## src/rtl/trigger_tx_startup_ctrl.sv

```systemverilog
// ---------------------------------------------------------------------------
// trigger_tx_startup_ctrl
//
// Sequences startup and recovery of the trigger GTX transmitters (CSC R/L,
// GEM R/L) on clk_40. It drives the shared TX PLL reset, the GTX TX reset and
// the link-logic reset. It then waits for all PLL locks and reset-dones,
// retries on timeout, and re-sequences when lock is lost.
//
// Optional feature: define TRIG_TX_LOCK_DEBOUNCE_EN to require LOCK_STABLE
// consecutive cycles of full lock before leaving WAIT_LOCK.
//
// Ports:
//   clk_40          in   40 MHz system clock (only clock)
//   reset_n         in   asynchronous active-low reset
//   start_i         in   1-cycle soft restart request
//   pll_locked_i    in   [NLINKS] TX PLL lock, asynchronous
//   tx_resetdone_i  in   [NLINKS] GTX TXRESETDONE, asynchronous
//   txpll_rst_o     out  TX PLL reset to all links
//   gtx_tx_rst_o    out  GTX TX reset to all links
//   link_rst_o      out  link-logic reset to all links
//   ready_o         out  links up
//   fail_o          out  retry budget exhausted
//   state_o         out  [3] current state
//   retry_cnt_o     out  [2] consecutive failed attempts
//   lock_loss_cnt_o out  [8] cumulative lock losses, saturating
// ---------------------------------------------------------------------------
module trigger_tx_startup_ctrl #(
  parameter int NLINKS       = 4,
  parameter int PLL_RST_CYC  = 16,
  parameter int TX_RST_CYC   = 16,
  parameter int LINK_RST_CYC = 16,
  parameter int TIMEOUT_CYC  = 4096,
  parameter int MAX_RETRIES  = 3,
  parameter int LOCK_STABLE  = 64
) (
  input  logic              clk_40,
  input  logic              reset_n,
  input  logic              start_i,
  input  logic [NLINKS-1:0] pll_locked_i,
  input  logic [NLINKS-1:0] tx_resetdone_i,
  output logic              txpll_rst_o,
  output logic              gtx_tx_rst_o,
  output logic              link_rst_o,
  output logic              ready_o,
  output logic              fail_o,
  output logic [2:0]        state_o,
  output logic [1:0]        retry_cnt_o,
  output logic [7:0]        lock_loss_cnt_o
);

  // Wide enough for the longest phase or timeout.
  localparam int CW = $clog2(TIMEOUT_CYC + PLL_RST_CYC + TX_RST_CYC + LINK_RST_CYC + 1);

  typedef enum logic [2:0] {
    ST_IDLE      = 3'd0,
    ST_PLL_RST   = 3'd1,
    ST_WAIT_LOCK = 3'd2,
    ST_TX_RST    = 3'd3,
    ST_WAIT_DONE = 3'd4,
    ST_LINK_RST  = 3'd5,
    ST_READY     = 3'd6,
    ST_FAIL      = 3'd7
  } state_t;

  state_t            state_r, state_nx_s;
  logic [CW-1:0]     cnt_r, cnt_nx_s;
  logic [1:0]        retry_r, retry_nx_s;
  logic [7:0]        loss_r, loss_nx_s;
  logic [4:0]        outs_r;
  logic [NLINKS-1:0] lock_meta_r, lock_sync_r, done_meta_r, done_sync_r;
  logic              all_locked_s, all_done_s, lock_ok_s, loss_s, retry_req_s;

  // Output levels {txpll, gtx, link, ready, fail} for a given state.
  function automatic logic [4:0] decode_outs(input state_t st);
    case (st)
      ST_IDLE:      decode_outs = 5'b11100;
      ST_PLL_RST:   decode_outs = 5'b11100;
      ST_WAIT_LOCK: decode_outs = 5'b01100;
      ST_TX_RST:    decode_outs = 5'b01100;
      ST_WAIT_DONE: decode_outs = 5'b00100;
      ST_LINK_RST:  decode_outs = 5'b00100;
      ST_READY:     decode_outs = 5'b00010;
      ST_FAIL:      decode_outs = 5'b01101;
      default:      decode_outs = 5'b11100;
    endcase
  endfunction

  // Two-flop synchronizers for the asynchronous status inputs.
  always_ff @(posedge clk_40 or negedge reset_n) begin
    if (!reset_n) begin
      lock_meta_r <= '0;
      lock_sync_r <= '0;
      done_meta_r <= '0;
      done_sync_r <= '0;
    end else begin
      lock_meta_r <= pll_locked_i;
      lock_sync_r <= lock_meta_r;
      done_meta_r <= tx_resetdone_i;
      done_sync_r <= done_meta_r;
    end
  end

  assign all_locked_s = &lock_sync_r;
  assign all_done_s   = &done_sync_r;

`ifdef TRIG_TX_LOCK_DEBOUNCE_EN
  localparam int SW = $clog2(LOCK_STABLE + 1);
  logic [SW-1:0] stable_r, stable_nx_s;

  // Consecutive full-lock cycles while in WAIT_LOCK; a drop restarts it
  // without touching the timeout counter.
  always_comb begin
    stable_nx_s = '0;
    if (state_r == ST_WAIT_LOCK && all_locked_s) begin
      stable_nx_s = stable_r + SW'(1);
    end else begin
      stable_nx_s = '0;
    end
  end

  // Stable-lock counter register.
  always_ff @(posedge clk_40 or negedge reset_n) begin
    if (!reset_n) begin
      stable_r <= '0;
    end else begin
      stable_r <= stable_nx_s;
    end
  end

  assign lock_ok_s = all_locked_s && (stable_r == SW'(LOCK_STABLE - 1));
`else
  assign lock_ok_s = all_locked_s;
`endif

  // Next-state, retry and lock-loss bookkeeping.
  always_comb begin
    state_nx_s  = state_r;
    retry_nx_s  = retry_r;
    loss_nx_s   = loss_r;
    cnt_nx_s    = cnt_r;
    loss_s      = 1'b0;
    retry_req_s = 1'b0;

    case (state_r)
      ST_IDLE: state_nx_s = ST_PLL_RST;
      ST_PLL_RST: begin
        if (cnt_r == CW'(PLL_RST_CYC - 1)) state_nx_s = ST_WAIT_LOCK;
        else                               state_nx_s = ST_PLL_RST;
      end
      ST_WAIT_LOCK: begin
        if (lock_ok_s)                          state_nx_s = ST_TX_RST;
        else if (cnt_r == CW'(TIMEOUT_CYC - 1)) retry_req_s = 1'b1;
        else                                    state_nx_s = ST_WAIT_LOCK;
      end
      ST_TX_RST: begin
        if (!all_locked_s)                     loss_s = 1'b1;
        else if (cnt_r == CW'(TX_RST_CYC - 1)) state_nx_s = ST_WAIT_DONE;
        else                                   state_nx_s = ST_TX_RST;
      end
      ST_WAIT_DONE: begin
        if (!all_locked_s)                      loss_s = 1'b1;
        else if (all_done_s)                    state_nx_s = ST_LINK_RST;
        else if (cnt_r == CW'(TIMEOUT_CYC - 1)) retry_req_s = 1'b1;
        else                                    state_nx_s = ST_WAIT_DONE;
      end
      ST_LINK_RST: begin
        if (!all_locked_s) begin
          loss_s = 1'b1;
        end else if (cnt_r == CW'(LINK_RST_CYC - 1)) begin
          state_nx_s = ST_READY;
          retry_nx_s = 2'd0;
        end else begin
          state_nx_s = ST_LINK_RST;
        end
      end
      ST_READY: begin
        if (!all_locked_s) loss_s = 1'b1;
        else               state_nx_s = ST_READY;
      end
      ST_FAIL: state_nx_s = ST_FAIL;
      default: state_nx_s = ST_IDLE;
    endcase

    // A restart request overrides any timeout or lock loss seen this cycle.
    if (start_i) begin
      state_nx_s = ST_PLL_RST;
      retry_nx_s = 2'd0;
    end else begin
      if (loss_s) begin
        loss_nx_s   = (loss_r != 8'hFF) ? loss_r + 8'd1 : loss_r;
        retry_req_s = 1'b1;
      end else begin
        loss_nx_s = loss_r;
      end
      if (retry_req_s) begin
        if (retry_r == 2'(MAX_RETRIES - 1)) begin
          state_nx_s = ST_FAIL;
        end else begin
          retry_nx_s = retry_r + 2'd1;
          state_nx_s = ST_PLL_RST;
        end
      end else begin
        retry_nx_s = retry_nx_s;
      end
    end

    // Phase counter restarts on every entry (including restart into
    // PLL_RST from PLL_RST) and saturates instead of wrapping.
    if (start_i || (state_nx_s != state_r)) begin
      cnt_nx_s = '0;
    end else if (cnt_r != {CW{1'b1}}) begin
      cnt_nx_s = cnt_r + CW'(1);
    end else begin
      cnt_nx_s = cnt_r;
    end
  end

  // State, counters and registered outputs; outputs follow the next state
  // so they change in the same cycle as state_o.
  always_ff @(posedge clk_40 or negedge reset_n) begin
    if (!reset_n) begin
      state_r <= ST_IDLE;
      cnt_r   <= '0;
      retry_r <= 2'd0;
      loss_r  <= 8'd0;
      outs_r  <= 5'b11100;
    end else begin
      state_r <= state_nx_s;
      cnt_r   <= cnt_nx_s;
      retry_r <= retry_nx_s;
      loss_r  <= loss_nx_s;
      outs_r  <= decode_outs(state_nx_s);
    end
  end

  assign txpll_rst_o     = outs_r[4];
  assign gtx_tx_rst_o    = outs_r[3];
  assign link_rst_o      = outs_r[2];
  assign ready_o         = outs_r[1];
  assign fail_o          = outs_r[0];
  assign state_o         = state_r;
  assign retry_cnt_o     = retry_r;
  assign lock_loss_cnt_o = loss_r;

endmodule

```

## config.mk

```make
export PLATFORM = ihp-sg13g2
export DESIGN_NAME = trigger_tx_startup_ctrl
export DESIGN_NICKNAME = d
export VERILOG_FILES = /design/src/rtl/trigger_tx_startup_ctrl.sv
export SDC_FILE = /design/constraint.sdc
export NUM_CORES = 1
export LEC_CHECK = 0
export BUFFER_PORTS_ARGS = -buffer_cell sg13g2_buf_4
export CAP_MARGIN = 20
export CORE_UTILIZATION = 40
export CTS_CLUSTER_SIZE = 4
export DETAILED_ROUTE_END_ITERATION = 10
export GPL_TIMING_DRIVEN = 0
export PLACE_DENSITY = 0.68
export SKIP_CTS_REPAIR_TIMING = 1
export SLEW_MARGIN = 40
export SYNTH_ARGS = -nofsm -noshare
export SYNTH_HDL_FRONTEND = slang
export SYNTH_SLANG_ARGS = --single-unit
```

## constraint.sdc

```tcl
create_clock -name clk_40 -period 3.1 [get_ports clk_40]
set_clock_uncertainty 0.2 [all_clocks]
set_input_delay 0.465 -clock clk_40 [delete_from_list [all_inputs] [get_ports clk_40]]
set_output_delay 0.465 -clock clk_40 [all_outputs]
set_load 0.02 [all_outputs]
```

# Yosys cells after proc, flatten, opt, wreduce, memory -nomap -nowiden
# Memories as Yosys holds them, arrays and structs flattened. A register that Yosys moved wholly into a read port is not among the register bits.
# Index checks and enable logic that the tools add are counted.
# totals
ff_bits	42
romBits	40
input_bits	11
out_inout_bits	18
memories	1
# memory_table
name	words	width	rd	rd_clocked_by_memory_dff	wr	line	source
(no name shown)	8	5	1	1	0	75	case (st)
# op_classes
addsub	3
n_eq_ne	13
n_mux	32
bitwise_logic	1
n_reduce_logical	8
# ops
op	n
3-bit 2-to-1 mux	12
13-bit 2-to-1 mux	2
3-bit one-hot mux with 8 select lines	1
2-bit 2-to-1 mux	8
13-bit by 1-bit adder with 13-bit output, second input constant	1
13-bit by 12-bit == test with 1-bit output, second input constant	1
13-bit by 4-bit == test with 1-bit output, second input constant	1
13-bit != test, second input constant	1
3-bit == test, second input constant	4
8-bit by 1-bit adder with 8-bit output, second input constant	1
1-bit 2-to-1 mux	8
8-bit != test, second input constant	1
4-bit AND reduction	2
3-bit by 2-bit == test with 1-bit output, second input constant	2
4-bit OR reduction	1
3-bit by 1-bit == test with 1-bit output, second input constant	1
3-bit logical NOT	1
3-bit != test	1
3-bit AND reduction	1
2-bit by 1-bit adder with 2-bit output, second input constant	1
2-bit == test, second input constant	1
1-bit one-hot mux with 2 select lines	1
2-bit nonzero test	1
1-bit logical NOT	1
2 further kinds	2

# Depth between registers and ports, before layout
# Gate-level depths: netlist of the first run.
# depth
depth_word	12
ltp_mapped	9
ltp_nobuf	8

# Least setup slack after synthesis of the first run
# OpenSTA, ideal clock, no wires.
# synth_timing
path_kind	register to register
from	register state_r[1], in the netlist state_o[1]
to	register cnt_r[10]
setup_ns	0.118
arrival_time_ns	1.440
required_ns	2.782
setup_slack_ns	1.342
stages_incl_launch_ff	10
n_path_buf	2
synth_period_minus_slack_ns	1.758
cell_sequence	dfrbpq_1 buf_4 nand2_1 xnor2_1 nor2_1 a21o_1 nor4_1 xor2_1 buf_2 and3_1
# synth_between
elab_chain_cells	10
elab_cells_between_ends	28
# synth_lines
item	line	source
start: declaration	65	state_t state_r, state_nx_s;
start signal: assignment	228	state_r <= state_nx_s;
3-bit == test / 3-bit by 2-bit == test with 1-bit output (equally long branches)	144	case (state_r)
4-bit OR reduction (no line)	-	
1-bit 2-to-1 mux	-	
1-bit 2-to-1 mux	189	if (loss_s) begin
1-bit 2-to-1 mux	185	if (start_i) begin
3-bit 2-to-1 mux	195	if (retry_req_s) begin
3-bit 2-to-1 mux	185	
3-bit != test *	209	if (start_i || (state_nx_s != state_r)) begin
1-bit logical OR *	209	
13-bit 2-to-1 mux / 2-bit nonzero test (equally long branches)	-	
end signal: assignment	229	cnt_r <= cnt_nx_s;
end: declaration	66	logic [CW-1:0] cnt_r, cnt_nx_s;
# Every way passes the cells marked *; elsewhere a longest branch is shown, timed or not. The select of a mux whose other input is x is not followed.
# A chain may end at the register's enable or synchronous reset.

# Worst setup path after layout of the first run
# layout_timing
from	register state_r[1], in the netlist state_o[1]
to	register cnt_r[6]
# The elaborated chain is that of the path after synthesis.

==> results.toml, run 1 <==
[routing]
dr.pass1.iters = 4
wl_metal4_um = 60
ant_nets = 0
wl_mm = 6.22
wl_per_cell_um = 23.5
wl_metal3_mm = 2.89
wl_metal2_mm = 3.27
drt_iter0_drc = 59
vias_per_cell = 6.27
vias = 1661
route.detailed.drc = 0

[floorplanning]
n_tap_cell = 0
die_w_um = 135
initial_core_util_pct = 40.7
die_area_um2 = 18100
num_rows = 26
core_um2 = 9770
ioPinCount = 29
die_h_um = 135

[power_and_ir_drop]
p_leak_uw = 0.344
ir_worst_vdd_mv = 2.78
power_density_nw_per_um2 = 246

[cts]
cts_sinks = 47
cts_tree = "built"
cts-root-buf = "buf_4"
cts_buffers = 9
clkTransAtPathRegs_ps = 50
clk_latency_ps = 240
clk_path_buf_depth = 2
htree_levels = 3

[critical_path]
path_common_cell = "buf_1"
criticalPathCategory = "flip-flop to flip-flop"
crit_chain = "buf_4 > buf_1 > nand2_1 > xnor2_1 > nor2_1 > a21o_1 > nor4_1 > xor2_1 > buf_2 > buf_1 > and3_1"
worst_path_dominant_cell_family = "simple AND/OR/NAND/NOR gates"
crit_fanout = 8
regToRegSetupSlack_ps = 780
critical_path.endpoint_type = "flip-flop"
path_buf_inv = 4
rr_endpoint = "cnt_r[6]"
slowest_delay_ps = 390
r2r_cells = 11
required_ps = 3010
start_kind = "flip-flop"
path_depth = 11
arrival_ps = 2240
reg2reg_from = "state_o[1]"
cpMaxStageDelayCell = "nor4_1"

[sta]
maxSlewHeadroom_pct = 83.3
fanout_violations = 0
rsz0062_at_grt = "false"
tns_ps = 0
maxSlewViolCount = 0
hold_viol_final = 6
worst_slew_pin_slew_ps = 418
fmax_mhz = 430
finalSetupViolCount = 0
post-route-period-util_pct = 75.0
whs_ps = -14.5
fin_crit_ps = 2320

[finish]
nFillCells = 562
n_antenna_cell = 0
final_area_um2 = 4660
multi_input_area_um2 = 1550
drive_gt1_share_pct = 16.6
synthToLayoutAreaGrowth_pct = 17.2
nNetsFinal = 277
seq_area_um2 = 2300
fin_cells = 265

[synth]
yosys_warnings = 1
yosys.cell_types.count = 26
syn_nets = 221
synthesis.area_um2 = 3980
synth_cells = 210
synth.avg_cell_area_um2 = 18.9
yosysSeqAreaShare_pct = 57.9
ys_seq_elements = 47

[placed_design]
io_buffers = 28
placed_area_um2 = 4490
gp_congestion = 0.488
dp.cells = 253
dp_hpwl_mm = 4.60

[grt]
antenna_found_initial = 0
grt_pass1_vias = 1726
grt_overflow = 0
grt_max_degree = 9
grt_pass1_wl_mm = 10.3
grtUsageTotal_pct = 5.15

[run]
drv_cap = 0

[worst_hold_path]
min_path_cells = 0
holdCritStartpoint = "lock_meta_r[1]"
hold_class = "flip-flop to flip-flop"
worstHoldEndpoint = "lock_sync_r[1]"

[status]
status = "finished with violations"
violations = "hold timing"
[cell usage after synthesis, drive strengths merged]
master	count	area, um^2
dfrbpq	47	2300
nor3	18	163
and3	16	203
nand3	14	127
nand2	13	94.3
nor2	12	87.1
a21oi	10	90.7
inv	9	49.0
nor4	9	131
and2	8	72.6
xor2	8	116
buf	7	68.9
xnor2	7	102
a21o	6	76.2
and4	5	72.6
nor2b	4	36.3
nand2b	3	27.2
nand4	3	32.7
o21ai	3	27.2
or2	3	27.2
a221oi	2	29.0
a22oi	2	21.7
mux2	1	18.1
[cell type report]
type | instances | share of cell area [%]
plain buffers | 7 | 1.48
clock buffers | 9 | 2.80
clock inverters | 1 | 0.117
inverters | 9 | 1.05
multi-input cells | 147 | 33.4
flip-flops and latches | 47 | 49.4
repair buffers | 45 | 11.8
[layer usage]
layer   global-route usage [%]  vias up  share of wire [%]
Metal1                       -      887                  -
Metal2                    12.6      756                 53
Metal3                    8.50       18                 46
Metal4                       0        0               0.96
Metal5                       0        -                  0
[flip-flops by register name, summed over array words and instances, names as in the netlist]
register         cells
outs_r               5
cnt_r               13
done_meta_r          4
state_o              3
lock_meta_r          4
done_sync_r          4
lock_sync_r          4
retry_cnt_o          2
lock_loss_cnt_o      8
[kinds of logic after synthesis]
family	synth area share, %
AOI/OAI and AO/OA	6.16
xor gates and xnor gates	5.48
DFF	57.9
and+or+nand+nor	27.0
muxes	0.456
buffers and inverters	2.97
[worst reg2reg max path: stages (launching register included)]
cell and delay, ps:
dfrbpq_1 200, buf_4 100, buf_1 160, nand2_1 120, xnor2_1 120, nor2_1 60, a21o_1 160, nor4_1 390
xor2_1 250, buf_2 140, buf_1 160, and3_1 140
[per-stage QoR]
step	setup WS, ps	util (%)	hold WS (ps)	total power, uW
after floorplan	1340	-	-16.4	881
after global placement	1050	44.9	-16.0	914
after detailed placement	816	46.0	-15.8	920
after CTS	794	47.4	-14.3	1150
after global routing	544	47.7	-2.20	1180
final	776	47.7	-14.5	1150
[cells in the final DEF, fill, tap and decap left out]
master and instances:
dfrbpq_1 47, buf_4 39, nor3_1 18, buf_1 18
and3_1 16, nand3_1 14, nand2_1 13, nor2_1 12
inv_1 10, a21oi_1 10, and2_1 8, xor2_1 8
xnor2_1 7, a21o_1 6, nor4_1 6, and4_1 5
nor2b_1 4, nand2b_1 3, or2_1 3, nand4_1 3
nor4_2 3, o21ai_1 3, a22oi_1 2, buf_2 2
a221oi_1 2, dlygate4sd3_1 2, mux2_1 1
[how the worst max path moves through the flow]
stage | start | to
after floorplan | state_o[1] | cnt_r[10]
after global placement | state_o[2] | cnt_r[12]
after detailed placement | state_o[1] | cnt_r[11]
after CTS | state_o[1] | cnt_r[6]
after global routing | state_o[1] | cnt_r[5]
final | state_o[1] | cnt_r[6]
[power by group]
group	total [uW]	internal (uW)	switching [uW]
Sequential	853	839	14.3
Combinational	56.7	29.8	26.9
Clock	238	108	130
Note: power is estimated with default switching activity, not from simulation.
==> run 2: changes to the inputs <==
Settings changed: ABC_AREA set to 1.
Clock period 3.1 ns to 2.4 ns, I/O delays scaled along.
==> results.toml, run 2 <==
[placed_design]
gp_congestion = 0.490
placed_area_um2 = 4400
io_buffers = 28
dp_hpwl_mm = 4.19

[synth]
syn_nets = 239
yosys-top-cells-count = "47 x dfrbpq_1, 35 x nand2_1, 26 x inv_1"
yosys_warnings = 1
synth.avg_cell_area_um2 = 17.2
synthesis.area_um2 = 3920
yosysSeqAreaShare_pct = 58.7
synth_cells = 228
yosysTopAreaCell = "dfrbpq_1"
synthFlopType = "dfrbpq_1"
synth.most_common_cell = "dfrbpq_1"
synth.top_cell.area_share_pct = 58.7
ys_seq_elements = 47
yosys.cell_types.count = 20
synth_area_leaders = "dfrbpq_1 59%, nand2_1 6.5%, nor3_2 4.6%, nor2_1 4.3%, nand3_1 3.9%"

[finish]
nNetsFinal = 297
layout_common_cells = "47 x dfrbpq_1, 39 x buf_4, 35 x nand2_1"
final_core_util_pct = 50.4
final_common_cell = "dfrbpq_1"
synthToLayoutAreaGrowth_pct = 19.4
n_antenna_cell = 0
largest_register = "cnt_r"
final_area_um2 = 4690
largest_reg_flops = 13
drive_gt1_share_pct = 22.8
nFillCells = 517

[grt]
top_usage_layer = "Metal2"
grt_use_metal2_pct = 11.8
grt_pass1_wl_mm = 9.43
grt_pass1_vias = 1634
antenna_found_initial = 0
grt_max_degree = 9
grtUsageTotal_pct = 4.78
grt.metal3_usage_pct = 7.67
grt_overflow = 0
metal4_usage_pct = 0.105

[sta]
fanout_violations = 0
finalSetupViolCount = 0
post-route-period-util_pct = 85.6
worst_slew_pin_slew_ps = 258
fin_crit_ps = 2060
maxSlewViolCount = 0
tns_ps = 0
whs_ps = -7.29
hold_viol_final = 7
maxSlewHeadroom_pct = 89.7
rsz0062_at_grt = "false"
fmax_mhz = 487

[floorplanning]
core_um2 = 9300
n_tap_cell = 0
die_area_um2 = 18000
num_rows = 25
initial_core_util_pct = 42.2
die_w_um = 134
die_h_um = 134
ioPinCount = 29

[routing]
vias_per_cell = 5.43
wl_per_cell_um = 19.6
ant_nets = 0
dr.pass1.iters = 4
vias = 1548
wl_mm = 5.58
drt_iter0_drc = 57
route.detailed.drc = 0

[critical_path]
criticalPathCategory = "flip-flop to flip-flop"
critical_path.endpoint_type = "flip-flop"
path_buf_inv = 3
path_depth = 12
start_kind = "flip-flop"
crit_chain = "inv_1 > nand3_1 > nand3_1 > nor3_1 > nand2_1 > nor2_1 > nand3_1 > xnor2_1 > nand3_1 > buf_4 > buf_1 > nor3_2"
required_ps = 2290
worst_path_dominant_cell_family = "simple AND/OR/NAND/NOR gates"
path_common_cell = "nand3_1"
arrival_ps = 1950
r2r_cells = 12
cpMaxStageDelayCell = "dfrbpq_1"
slowest_delay_ps = 290
crit_fanout = 8

[run]
drv_cap = 0

[power_and_ir_drop]
p_leak_uw = 0.317
ir_worst_vdd_mv = 12.5
pwr-share-seq_pct = 58.4
finalPower_uw = 2110
p_switching_uw = 578
p_sw_share_pct = 27.4
clkPwrFrac_pct = 14.3
p_comb_share_pct = 27.3
p_int_uw = 1530
power_density_nw_per_um2 = 450

[cts]
clk_latency_ps = 230
cts_buffers = 9
cts_tree = "built"
clkTransAtPathRegs_ps = 50
cts-root-buf = "buf_4"
cts_sinks = 47
clk_path_buf_depth = 2
htree_levels = 3

[status]
status = "finished with violations"
violations = "hold timing"

[worst_hold_path]
hold_class = "flip-flop to flip-flop"
min_path_cells = 0
run 2: worst paths after layout:
check | startpoint | endpoint | slack [ps]
worst max-delay path | state_o[1] | cnt_r[9] | 340
worst min-delay path | lock_meta_r[2] | lock_sync_r[2] | -7
max in group asynchronous | reset_n | outs_r[3] | 1190
min in group asynchronous | reset_n | lock_loss_cnt_o[6] | 280
worst min register to register | lock_meta_r[2] | lock_sync_r[2] | -7
worst max register to register | state_o[1] | cnt_r[9] | 340
run 2: worst reg2reg max path, delay by kind of cell, from the launching register on:
| kind | cells | stage delay [ps] |
|---|---|---|
| AND/OR/NAND/NOR | 8 | 850 |
| flip-flops | 1 | 290 |
| buffers and inverters | 3 | 470 |
| XOR/XNOR | 1 | 120 |
run 2: per-layer routing:
| layer | share of wire, % | routed length, um | up-vias |
|---|---|---|---|
| Metal5 | 0.25 | 14 | - |
| Metal4 | 2.3 | 130 | 2 |
| Metal3 | 43 | 2390 | 21 |
| Metal2 | 55 | 3050 | 638 |
| Metal1 | - | - | 887 |
run 2: cell type report:
| type | count | area [um^2] | share of cell area (%) |
|---|---|---|---|
| buffer | 2 | 29.0 | 0.619 |
| clock buffer | 9 | 131 | 2.79 |
| clock inverter | 1 | 5.44 | 0.116 |
| inverter | 30 | 171 | 3.64 |
| multi-input combinational | 149 | 1420 | 30.4 |
| sequential | 47 | 2300 | 49.1 |
| timing repair buffer | 47 | 626 | 13.4 |
run 2: power groups by stage:
stage	sequential (uW)	clock, uW	combinational, uW
final	1230	301	576
after global routing	1240	344	645
after CTS	1230	315	573
after detailed placement	1250	0	571
after global placement	1240	0	548
after floorplan	1260	0	357
run 2: per-stage QoR:
step	instances	worst slack, ps
floorplan	228	757
global placement	256	522
detailed placement	266	328
CTS	276	320
global route	285	115
finish	285	345
run 2: logic make-up after synthesis:
kind of cell / synth area share [%]
DFF: 58.7
AOI/OAI and AO/OA: 4.48
xor gates and xnor gates: 4.07
and+or+nand+nor: 27.7
buffers and inverters: 5.09
==> run 3: changes to the inputs <==
--- a/config.mk
+++ b/config.mk
@@ -13,5 +13,4 @@
 export DETAILED_ROUTE_END_ITERATION = 10
 export GPL_TIMING_DRIVEN = 0
-export PLACE_DENSITY = 0.68
 export SKIP_CTS_REPAIR_TIMING = 1
 export SLEW_MARGIN = 40
--- a/constraint.sdc
+++ b/constraint.sdc
@@ -3,3 +3,3 @@
 set_input_delay 0.36 -clock clk_40 [delete_from_list [all_inputs] [get_ports clk_40]]
 set_output_delay 0.36 -clock clk_40 [all_outputs]
-set_load 0.02 [all_outputs]
+set_load 0.05 [all_outputs]
==> results.toml, run 3 (synthesis gave the netlist of run 2 again) <==
[finish]
layout_common_cells = "47 x dfrbpq_1, 39 x buf_4, 35 x nand2_1"
final_common_cell = "dfrbpq_1"
nFillCells = 528
drive_gt1_share_pct = 22.7
synthToLayoutAreaGrowth_pct = 19.6
n_antenna_cell = 0
seq_area_um2 = 2300
final_area_um2 = 4690
largest_register = "cnt_r"
multi_input_area_um2 = 1420
final_core_util_pct = 50.5
largest_reg_flops = 13
nNetsFinal = 298

[cts]
htree_levels = 3
clkTransAtPathRegs_ps = 50
cts-root-buf = "buf_4"
clk_path_buf_depth = 2
cts_tree = "built"
cts_buffers = 9
cts_sinks = 47
clk_latency_ps = 240

[critical_path]
start_kind = "flip-flop"
reg2reg_from = "state_o[2]"
arrival_ps = 1970
cp-startpoint = "state_o[2]"
crit_fanout = 8
criticalPathCategory = "flip-flop to flip-flop"
critical_path.endpoint_type = "flip-flop"
required_ps = 2300

[floorplanning]
num_rows = 25
die_h_um = 134
ioPinCount = 29
initial_core_util_pct = 42.2
die_area_um2 = 18000
die_w_um = 134
n_tap_cell = 0
core_um2 = 9300

[power_and_ir_drop]
power_density_nw_per_um2 = 466
p_switching_uw = 654
p_comb_share_pct = 29.8
clkPwrFrac_pct = 13.9
pwr-share-seq_pct = 56.4
p_sw_share_pct = 29.9
ir_worst_vdd_mv = 4.69
p_leak_uw = 0.313
p_int_uw = 1530

[routing]
vias = 1577
dr.pass1.iters = 4
ant_nets = 0
wl_mm = 5.60
route.detailed.drc = 0
drt_iter0_drc = 75
wl_per_cell_um = 19.6
vias_per_cell = 5.51

[placed_design]
io_buffers = 28
placed_area_um2 = 4410
dp_hpwl_mm = 4.20
gp_congestion = 0.490

[status]
status = "finished with violations"
violations = "hold timing"

[run]
drv_cap = 0

[sta]
worst_slew_pin_slew_ps = 273
whs_ps = -4.54
fin_crit_ps = 2070
tns_ps = 0
maxSlewHeadroom_pct = 89.1
finalSetupViolCount = 0
post-route-period-util_pct = 86.1
rsz0062_at_grt = "false"
maxSlewViolCount = 0
fmax_mhz = 484
fanout_violations = 0
hold_viol_final = 5

[grt]
grt_overflow = 0
grt_pass1_wl_mm = 9.47
grtUsageTotal_pct = 4.85
grt_pass1_vias = 1665
grt_max_degree = 9
antenna_found_initial = 0

[worst_hold_path]
hold_class = "flip-flop to flip-flop"
holdCritStartpoint = "lock_meta_r[3]"
run 3: changes by cell type in the layout (fill, tap and decap cells not counted):
cell / change
buf_1: +1
run 3: critical path: stages, from the launching register on:
cell and delay, ps:
dfrbpq_1 290, inv_2 120, nand3_1 70, nand2_1 60
nand2_1 40, nor2b_1 30, nand3_1 60, nand2_2 100
inv_2 50, nand3_1 190, xnor2_1 120, nand3_1 180
buf_4 130, buf_1 200, nor3_2 100
run 3: per-stage QoR:
step           total power, uW  worst slack (ps)  hold WS [ps]  cells
2_1_floorplan             1680               631         -16.4    228
3_3_place_gp              1860               507         -15.8    256
3_5_place_dp              1890               304         -15.0    267
4_1_cts                   2190               304         -14.1    277
5_1_grt                   2300               105        -0.195    286
6_report                  2190               334         -4.54    286
run 3: worst paths after layout:
kind	slack, ps	depth (start not counted)	endpoint
worst max-delay path	330	14	cnt_r[8]
worst min-delay path	-5	0	lock_sync_r[3]
worst max register to register	330	14	cnt_r[8]
worst min register to register	-5	0	lock_sync_r[3]
max in group asynchronous	1300	4	lock_loss_cnt_o[2]
min in group asynchronous	390	3	retry_cnt_o[1]
run 3: layout make-up:
class	instances	area share (%)
Sequential cell	47	49.1
Timing Repair Buffer	48	13.5
Clock inverter	1	0.116
Buffer	2	0.618
Clock buffer	9	2.78
Inverter	30	3.63
Multi-Input combinational cell	149	30.3
run 3: power groups by stage:
stage          Clock, uW  Sequential, uW  Combinational (uW)
6_report             303            1230                 651
5_1_grt              348            1240                 707
4_1_cts              316            1230                 645
3_5_place_dp           0            1250                 645
3_3_place_gp           0            1240                 618
2_1_floorplan          0            1320                 367
run 3: routing by layer:
metal	routed length, um	track usage [%]	up-vias
Metal1	-	-	886
Metal2	2990	11.4	676
Metal3	2510	8.17	15
Metal4	97	0.235	0
Metal5	0	0	-
